<file path="config.mk">
export PLATFORM = ihp-sg13g2
export DESIGN_NAME = approx_err_monitor
export DESIGN_NICKNAME = d
export VERILOG_FILES = /design/src/rtl/approx_mon_pkg.sv /design/src/rtl/approx_err_dist.sv /design/src/rtl/approx_err_monitor.sv
export SDC_FILE = /design/constraint.sdc
export NUM_CORES = 1
export LEC_CHECK = 0
export ABC_CLOCK_PERIOD_IN_PS = 2150
export BUFFER_PORTS_ARGS = -buffer_cell sg13g2_buf_1
export CAP_MARGIN = 25
export CORE_MARGIN = 20
export CORE_UTILIZATION = 50
export DETAILED_ROUTE_END_ITERATION = 10
export PLACE_DENSITY = 0.75
export SETUP_SLACK_MARGIN = 0.05
export SLEW_MARGIN = 0
export SYNTH_ARGS = -nofsm -noshare
export SYNTH_HDL_FRONTEND = slang
export SYNTH_HIERARCHICAL = 1
export SYNTH_SLANG_ARGS = --single-unit
</file>
<file path="constraint.sdc">
create_clock -name clk -period 2.15 [get_ports clk]
set_input_delay 0.215 -clock clk [delete_from_list [all_inputs] [get_ports clk]]
set_output_delay 0.215 -clock clk [all_outputs]
set_load 0.005 [all_outputs]
</file>
<file path="src/rtl/approx_mon_pkg.sv">
// Shared types, widths and the saturating adder for the approximate-adder error monitor.
package approx_mon_pkg;

  localparam int unsigned OP_W = 8;
  localparam int unsigned ED_W = 9;

  typedef enum logic [1:0] {IDLE, RUN, DRAIN, DONE} state_t;

  // Adds inc to acc and clamps the result at lim instead of wrapping.
  function automatic logic [63:0] sat_add(input logic [63:0] acc, input logic [63:0] inc,
                                          input logic [63:0] lim);
    logic [64:0] s;
    s = {1'b0, acc} + {1'b0, inc};
    sat_add = (s > {1'b0, lim}) ? lim : s[63:0];
  endfunction

endpackage

</file>
<file path="src/rtl/approx_err_dist.sv">
// Stage 1 of the monitor: registers the exact and approximate sums, then forms |exact - approx|.
module approx_err_dist
  import approx_mon_pkg::*;
(
  input  logic            clk,
  input  logic            rst,
  input  logic            load,
  input  logic [OP_W-1:0] a,
  input  logic [OP_W-1:0] b,
  input  logic [ED_W-1:0] sum_approx,
  output logic [ED_W-1:0] ed,
  output logic            ed_valid
);

  logic [ED_W-1:0] exact_q;
  logic [ED_W-1:0] approx_q;

  // Data flops carry no reset; only the valid bit matters after rst.
  always_ff @(posedge clk) begin
    if (rst) begin
      ed_valid <= 1'b0;
    end else begin
      ed_valid <= load;
      if (load) begin
        exact_q  <= ED_W'(a) + ED_W'(b);
        approx_q <= sum_approx;
      end
    end
  end

  assign ed = (exact_q >= approx_q) ? (exact_q - approx_q) : (approx_q - exact_q);

endmodule

</file>
<file path="src/rtl/approx_err_monitor.sv">
// Error-statistics collector for the approximate adder; run control FSM plus stage-2 accumulators.
// Optional max_err tracking is built only when MAX_ERR_EN is defined.
module approx_err_monitor
  import approx_mon_pkg::*;
#(
  parameter int unsigned N_SAMPLES = 256,
  parameter int unsigned ACC_W     = 20,
  parameter int unsigned CNT_W     = $clog2(N_SAMPLES + 1)
) (
  input  logic             clk,
  input  logic             rst,
  input  logic             start,
  input  logic             in_valid,
  output logic             in_ready,
  input  logic [OP_W-1:0]  A,
  input  logic [OP_W-1:0]  B,
  input  logic [ED_W-1:0]  SUM_APPROX,
  output logic             busy,
  output logic             done,
  output logic [CNT_W-1:0] sample_count,
  output logic [CNT_W-1:0] err_count,
  output logic [ACC_W-1:0] sum_err,
  output logic [ED_W-1:0]  max_err
);

  localparam logic [63:0]      ACC_MAX = (64'd1 << ACC_W) - 64'd1;
  localparam logic [CNT_W-1:0] LAST    = CNT_W'(N_SAMPLES - 1);

  state_t          state;
  logic            accept;
  logic            launch;
  logic [ED_W-1:0] ed;
  logic            ed_valid;

  assign accept = in_valid & in_ready;
  assign launch = start & ((state == IDLE) | (state == DONE));

  approx_err_dist u_dist (
    .clk        (clk),
    .rst        (rst),
    .load       (accept),
    .a          (A),
    .b          (B),
    .sum_approx (SUM_APPROX),
    .ed         (ed),
    .ed_valid   (ed_valid)
  );

  // Run control; DRAIN holds until the last sample has left stage 1.
  always_ff @(posedge clk) begin
    if (rst) begin
      state        <= IDLE;
      in_ready     <= 1'b0;
      busy         <= 1'b0;
      done         <= 1'b0;
      sample_count <= '0;
    end else begin
      case (state)
        IDLE, DONE: begin
          if (start) begin
            state        <= RUN;
            in_ready     <= 1'b1;
            busy         <= 1'b1;
            done         <= 1'b0;
            sample_count <= '0;
          end
        end
        RUN: begin
          if (accept) begin
            sample_count <= sample_count + CNT_W'(1);
            if (sample_count == LAST) begin
              state    <= DRAIN;
              in_ready <= 1'b0;
            end
          end
        end
        DRAIN: begin
          if (!ed_valid) begin
            state <= DONE;
            busy  <= 1'b0;
            done  <= 1'b1;
          end
        end
      endcase
    end
  end

  // Stage-2 accumulation of error count and saturating error sum.
  always_ff @(posedge clk) begin
    if (rst || launch) begin
      err_count <= '0;
      sum_err   <= '0;
    end else if (ed_valid) begin
      if (ed != '0) err_count <= err_count + CNT_W'(1);
      sum_err <= ACC_W'(sat_add(64'(sum_err), 64'(ed), ACC_MAX));
    end
  end

`ifdef MAX_ERR_EN
  always_ff @(posedge clk) begin
    if (rst || launch) begin
      max_err <= '0;
    end else if (ed_valid && (ed > max_err)) begin
      max_err <= ed;
    end
  end
`else
  assign max_err = '0;
`endif

endmodule
</file>
==> results of run 1 <==
## placed cells by master (no fill, tap or decap), drive strengths merged
master  count
a21o       11
a21oi      50
a221oi     16
and2       24
and3        6
and4       11
buf       238
dfrbpq     62
inv        26
mux2       11
nand2      49
nand2b     17
nand3      28
nand3b      8
nand4       8
nor2       54
nor2b       9
nor3       24
nor4        5
o21ai      46
or2        19
or3         2
tiehi      62
tielo       9
xnor2      25
xor2       17
## registers in the layout, summed over array words and instances (netlist names)
| signal | cells |
|---|---|
| busy | 1 |
| err_count | 9 |
| u_dist/ed_valid | 1 |
| sum_err | 20 |
| u_dist/approx_q | 9 |
| done | 1 |
| state | 2 |
| sample_count | 9 |
| in_ready | 1 |
| u_dist/exact_q | 9 |
## logic make-up (layout without fill, tap and decap cells)
group                  Yosys count  after routing  synth area share
XOR/XNOR                        42             42           0.07676
AND/OR/NAND/NOR                264            264            0.3018
buffers and inverters           50            264           0.05438
AO/OA/AOI/OAI                  123            123            0.1567
flip-flops                      62             62            0.3825
other                            3             71          0.002742
multiplexers                    11             11           0.02513
## layout make-up
class	instances	area, um2
Timing Repair Buffer	210	1569
Inverter	24	132.5
Fill cell	792	4837
Clock buffer	28	471.7
Multi-Input combinational cell	440	4623
Clock inverter	2	10.89
Sequential cell	62	3052
Tie cell	71	515.3
## stage by stage
stage                     utilization  setup TNS (ps)  total power [mW]  hold WS [ps]
after floorplan                     -           -2001             3.064         267.7
after global routing           0.6820           -7685             5.243         17.17
after detailed placement       0.6258           -2975             3.686         299.2
after CTS                      0.6761           -2303             4.861         18.30
after global placement         0.6258           -1082             3.625         283.6
final                          0.6820           -3376             4.946         41.57
## worst max-delay path by stage
stage                   to  slack (ps)
6_report       sum_err[18]        -230
5_1_grt        sum_err[16]        -370
4_1_cts        sum_err[18]        -180
3_5_place_dp   sum_err[18]        -240
3_3_place_gp    sum_err[2]         -80
2_1_floorplan  sum_err[19]        -160
## worst max-delay path, stage by stage (launching register included)
cell      delay (ps)
dfrbpq_2         190
nand2b_2         110
a221oi_1         170
or3_1            140
buf_1            100
a21oi_2           80
buf_1            100
nor4_1           170
a21o_1           110
a21o_1           130
buf_1            110
or2_1            100
nand4_1          140
and2_1           110
o21ai_1           80
buf_2            160
nand3_1          100
a221oi_1         170
## routing by layer
| layer | vias up | GRT usage | share of wire |
|---|---|---|---|
| Metal2 | 1932 | 0.2017 | 0.55 |
| Metal5 | - | 0 | 0.0024 |
| Metal1 | 2457 | - | - |
| Metal3 | 109 | 0.1124 | 0.41 |
| Metal4 | 2 | 0.0008120 | 0.038 |
## power breakdown
part	total [mW]	internal [mW]	switching (mW)
Clock	0.964	0.619	0.344
Sequential	1.78	1.71	0.0647
Combinational	2.20	1.09	1.11
## what timing repair did
item                                    CTS  global route
pin swaps                                27            21
endpoints found under the setup margin   26            29
setup buffers                            20            13
gates cloned                              0             0
resized for setup                        26             9
==> metrics, run 1 <==
Placed Area=roughly 9500 um2; final non-filler cell area=approximately 10000 um2; RSZ-0062 raised after global routing=true; maximum clock rate=about 420 MHz; Crit Path Category=reg2reg; Routed Antenna Nets=0; wire length on Metal3=around 6400 um; clock latency on the worst-skew pair=330 ps; max cap viols=0; Hold Path Depth=3; Synth Cell Area=7942 um2; fin cells=837; Yosys reg bits=62; I/O Buffers=around 70; Area Growth Syn to Fin=30.64%; Gate Count Post-Synth=about 560; Tcrit/Tclk final=1.107; Cells after DPL=around 780; Tapcells=0; slew margin rel.=0.8865; Worst Hold Class=in2reg; initial antenna violation count=0; chip height=around 170 um; PwrDens=476.7 nW/um2; Setup crit start=u_dist/exact_q[0]; reg-to-reg endpoint=sum_err[18]; CTS Hold Bufs=0; Post-Route Skew=approximately 4.9 ps; post-synth top area share=0.3825; nature of the critical path endpoint=flip-flop; DP Worst Slack=-238.1 ps; share of layout cells above drive strength 1=0.09677; CP Max Fanout=6; Final Setup Violations=25; Ports=79; Starting Density=0.5221; worst-margin pin slew=roughly 280 ps; drt total wl=between 15000 and 20000 um; site row count=32; synth cell count leaders=dfrbpq_1 (62), nor2_1 (53), a21oi_1 (50), nand2_1 (47), o21ai_1 (46); Num Clock Sinks=62; ANT cells=0; Final Hold Viols=0; reg2reg setup slack=-230 ps; Die Width=between 150 and 200 um; RD Place Congestion=~0.53; DR vias/cell=5.376; status=complete, but fails checks; htree depth=4; launching point of the worst reg2reg path=u_dist/exact_q[0]; CTS tree=built; R2R depth=17; worst vdd ir=about 27 mV; pins over their slew limit=0; full die area=between 20000 and 30000 um2; syn avg cell area=roughly 14 um2; max-fanout violation count=1; most frequent cell after synthesis=dfrbpq_1; Via Count=between 4k and 5k; CTS clk-pin slew, worst paths=30 ps; Hold Path Sink=u_dist/approx_q[7]; synth top area cells=dfrbpq_1 (38%), a21oi_1 (5.7%), o21ai_1 (5.3%); largest net degree at the start of global routing=17; Metal2 wire length=about 8600 um; post-layout net count=about 860; vias in the first global route=4429; Residual DRC=0; global-route wire length before repair=25430 um; CP arrival=roughly 2600 ps; startpoint type of the worst setup path=flip-flop; Inserted Clock Buffers=17; GRT Overall Usage=0.07602; top cell type by total area after synthesis=dfrbpq_1; core area=15210 um2; GRT overflow=0; hold path startpoint=SUM_APPROX[7]; Seq/Total Area, Yosys=0.3825; Leak=350.1 nW; synth unique cells=37; Final HPWL DP=between 10000 and 15000 um; Wirelength per Cell=between 15 and 20 um; worst path required time=approximately 2300 ps; Detailed Routing Iterations Pass 1=4; crit path time final=around 2400 ps; yosys warns=4; failing checks=fanout limit, setup timing; Max clock buf depth=2; initial DRC count=roughly 180; top_reg_cell synth=dfrbpq_1; Root Driver=buf_4; Setup WS post-layout=-231.0 ps; routed length on Metal4=around 600 um
Note: power is estimated with default switching activity, not from simulation.
==> inputs of run 2 (changes only) <==
CORE_MARGIN = 22   (was 20)
GPL_TIMING_DRIVEN = 0   (was default)
==> run 2 against run 1 <==
Net effect:
- the run still ends with fanout limit, setup timing unresolved
- critical path depth up 1
- register-to-register slack worse by 170 ps
- count of clock-buffer cells in the layout up 2
- first-iteration DRC count up 76%
- sequential share of layout area down 0.73 points
- highest routed layer is now Metal4
==> metrics, run 2 (synthesis results as in run 1) <==
CP arrival=2740 ps (+180 ps); Crit Path Category=reg2reg; htree depth=4 (unchanged); DP Worst Slack=-943.0 ps (-704.9 ps); startpoint type of the worst setup path=flip-flop; Wirelength per Cell=21.25 um (+14%); Final HPWL DP=12280 um (+0.30%); Routed Antenna Nets=0 (unchanged); PwrDens=485.1 nW/um2 (+1.7%); Top reg by flops=sum_err; reg2reg setup slack=-400 ps (-170 ps); launching point of the worst reg2reg path=u_dist/exact_q[6]; commonest cells after routing, fill and taps aside=buf_1 (185), tiehi (62), nor2_1 (51), dfrbpq_1 (51), o21ai_1 (46); RD Place Congestion=0.5320 (+0.49%); status=complete, but fails checks; Worst Hold Class=in2reg; max cap viols=0 (unchanged); post-layout util=0.6793 (-0.002739); total power=5.169 mW (+4.5%); Residual DRC=0 (unchanged); FILL cells=754 (-4.8%); Hold Path Depth=3 (unchanged); Post-Route Skew=12.00 ps (+7.054 ps); I/O Buffers=69 (unchanged); most used cell, CP=o21ai_1; DR vias/cell=5.614 (+4.4%); CTS clk-pin slew, worst paths=40 ps (about the same); Hold Path Sink=u_dist/approx_q[7]; largest net degree at the start of global routing=17 (unchanged); crit-path max cell delay=230 ps (+40 ps); Max clock buf depth=2 (unchanged); Starting Density=0.5062 (-0.01582); Via Count=4660 (+3.6%); Tapcells=0 (unchanged); share of layout cells above drive strength 1=0.1337 (+0.03696); worst vdd ir=10.17 mV (-62%); hold path startpoint=SUM_APPROX[7]; RSZ-0062 raised after global routing=true; reg-to-reg endpoint=sum_err[18]; drt total wl=17640 um (+13%); crit path time final=2553 ps (+172.4 ps); Num Clock Sinks=62 (unchanged); Setup crit start=u_dist/exact_q[6]; Setup WS post-layout=-403.4 ps (-172.4 ps); GRT Overall Usage=0.08125 (+0.005224); full die area=28910 um2 (+4.9%); core area=15690 um2 (+3.1%); crit-path leading delay family=compound AO/OA/AOI/OAI gates; Buf/Inv on CP=4 (unchanged); max FFs per register=20 (unchanged); clock latency on the worst-skew pair=340 ps (about the same); Die Width=170.0 um (+2.4%); fin cells=830 (-0.84%); Final Setup Violations=29 (+16%); failing checks=fanout limit, setup timing; initial antenna violation count=0 (unchanged); Tcrit/Tclk final=1.188 (+0.08018); Leak=381.4 nW (+8.9%); Detailed Routing Iterations Pass 1=5 (+1); chip height=170.0 um (+2.4%); nature of the critical path endpoint=flip-flop; R2R depth=18 (+1); CTS tree=built; commonest non-fill, non-tap cell in the layout=buf_1; Cells after DPL=708 (-9.3%); vias in the first global route=4500 (+1.6%); initial DRC count=314 (+76%); worst-margin pin slew=314.0 ps (+29.30 ps); site row count=33 (+3.1%); max-fanout violation count=1 (unchanged); global-route wire length before repair=27370 um (+7.6%); Worst path slowest cell=a221oi_1; maximum clock rate=391.6 MHz (-6.8%); ANT cells=0 (unchanged); Root Driver=buf_4; GRT overflow=0 (unchanged); crit path cell chain=nand2b_2, a221oi_1, o21ai_1, inv_2, nand2_2, o21ai_1, xor2_1, and2_1, a21o_2, nor3_2, o21ai_1, nand2_2, o21ai_1, buf_4, buf_8, buf_8, nand3_1, a221oi_1; slew margin rel.=0.8748 (-0.01169); CP Max Fanout=5 (-1); Worst path depth=18 (+1); Min Hold Slack=33.84 ps (-7.724 ps); worst path required time=2340 ps (about the same); Inserted Clock Buffers=17 (unchanged); Final Hold Viols=0 (unchanged); Ports=79 (unchanged); post-layout net count=846 (-1.1%); Area Growth Syn to Fin=34.18%; pins over their slew limit=0 (unchanged)
==> run 2: worst max path at each step <==
stage                   to  slack [ps]
2_1_floorplan  sum_err[19]        -160
3_3_place_gp    sum_err[7]        -580
3_5_place_dp   sum_err[19]        -940
4_1_cts        sum_err[19]        -290
5_1_grt        sum_err[18]        -570
6_report       sum_err[18]        -400
==> run 2: through the flow <==
step | area (um2) | setup TNS (ps)
finish | 10660 | -9484
global route | 10660 | -14300
CTS | 10250 | -5971
detailed placement | 9087 | -16200
global placement | 8970 | -11620
floorplan | 8470 | -2001
==> run 2: cell type report <==
type / count / area [um2] / share of cell area
multi-input combinational: 440 / 4692 / 0.4403
sequential: 62 / 3057 / 0.2869
timing repair buffer: 175 / 1441 / 0.1352
tie: 71 / 515.3 / 0.04836
clock buffer: 30 / 486.3 / 0.04563
buffer: 26 / 321.1 / 0.03014
inverter: 24 / 132.5 / 0.01243
clock inverter: 2 / 10.89 / 0.001022
==> run 2: report_power, final <==
| group | total [mW] | switching [mW] | internal (mW) |
|---|---|---|---|
| clock | 1.00 | 0.369 | 0.631 |
| combinational | 2.37 | 1.24 | 1.13 |
| sequential | 1.80 | 0.0802 | 1.72 |
| total | 5.17 | 1.69 | 3.48 |
==> run 2: routing by layer <==
metal | vias to the layer above | track usage | wire, um
Metal1 | 2438 | - | -
Metal2 | 2052 | 0.2206 | 9743
Metal4 | 0 | 0.003784 | 1029
Metal5 | - | 0 | 0
Metal3 | 170 | 0.1140 | 6866
==> run 2: repair_timing <==
action                     in CTS  in global routing
hold endpoints to repair        0                  2
hold buffers                    0                  2
gates resized for setup        40                 30
setup endpoints to repair      29                 29
setup buffers                  67                 40
pin swaps                      44                 39
==> run 2: worst min-delay path: cells and delay by family <==
family | cells | cell delay, ps
buffers and inverters | 1 | 50
AOI/OAI and AO/OA | 1 | 40
and+or+nand+nor | 1 | 30
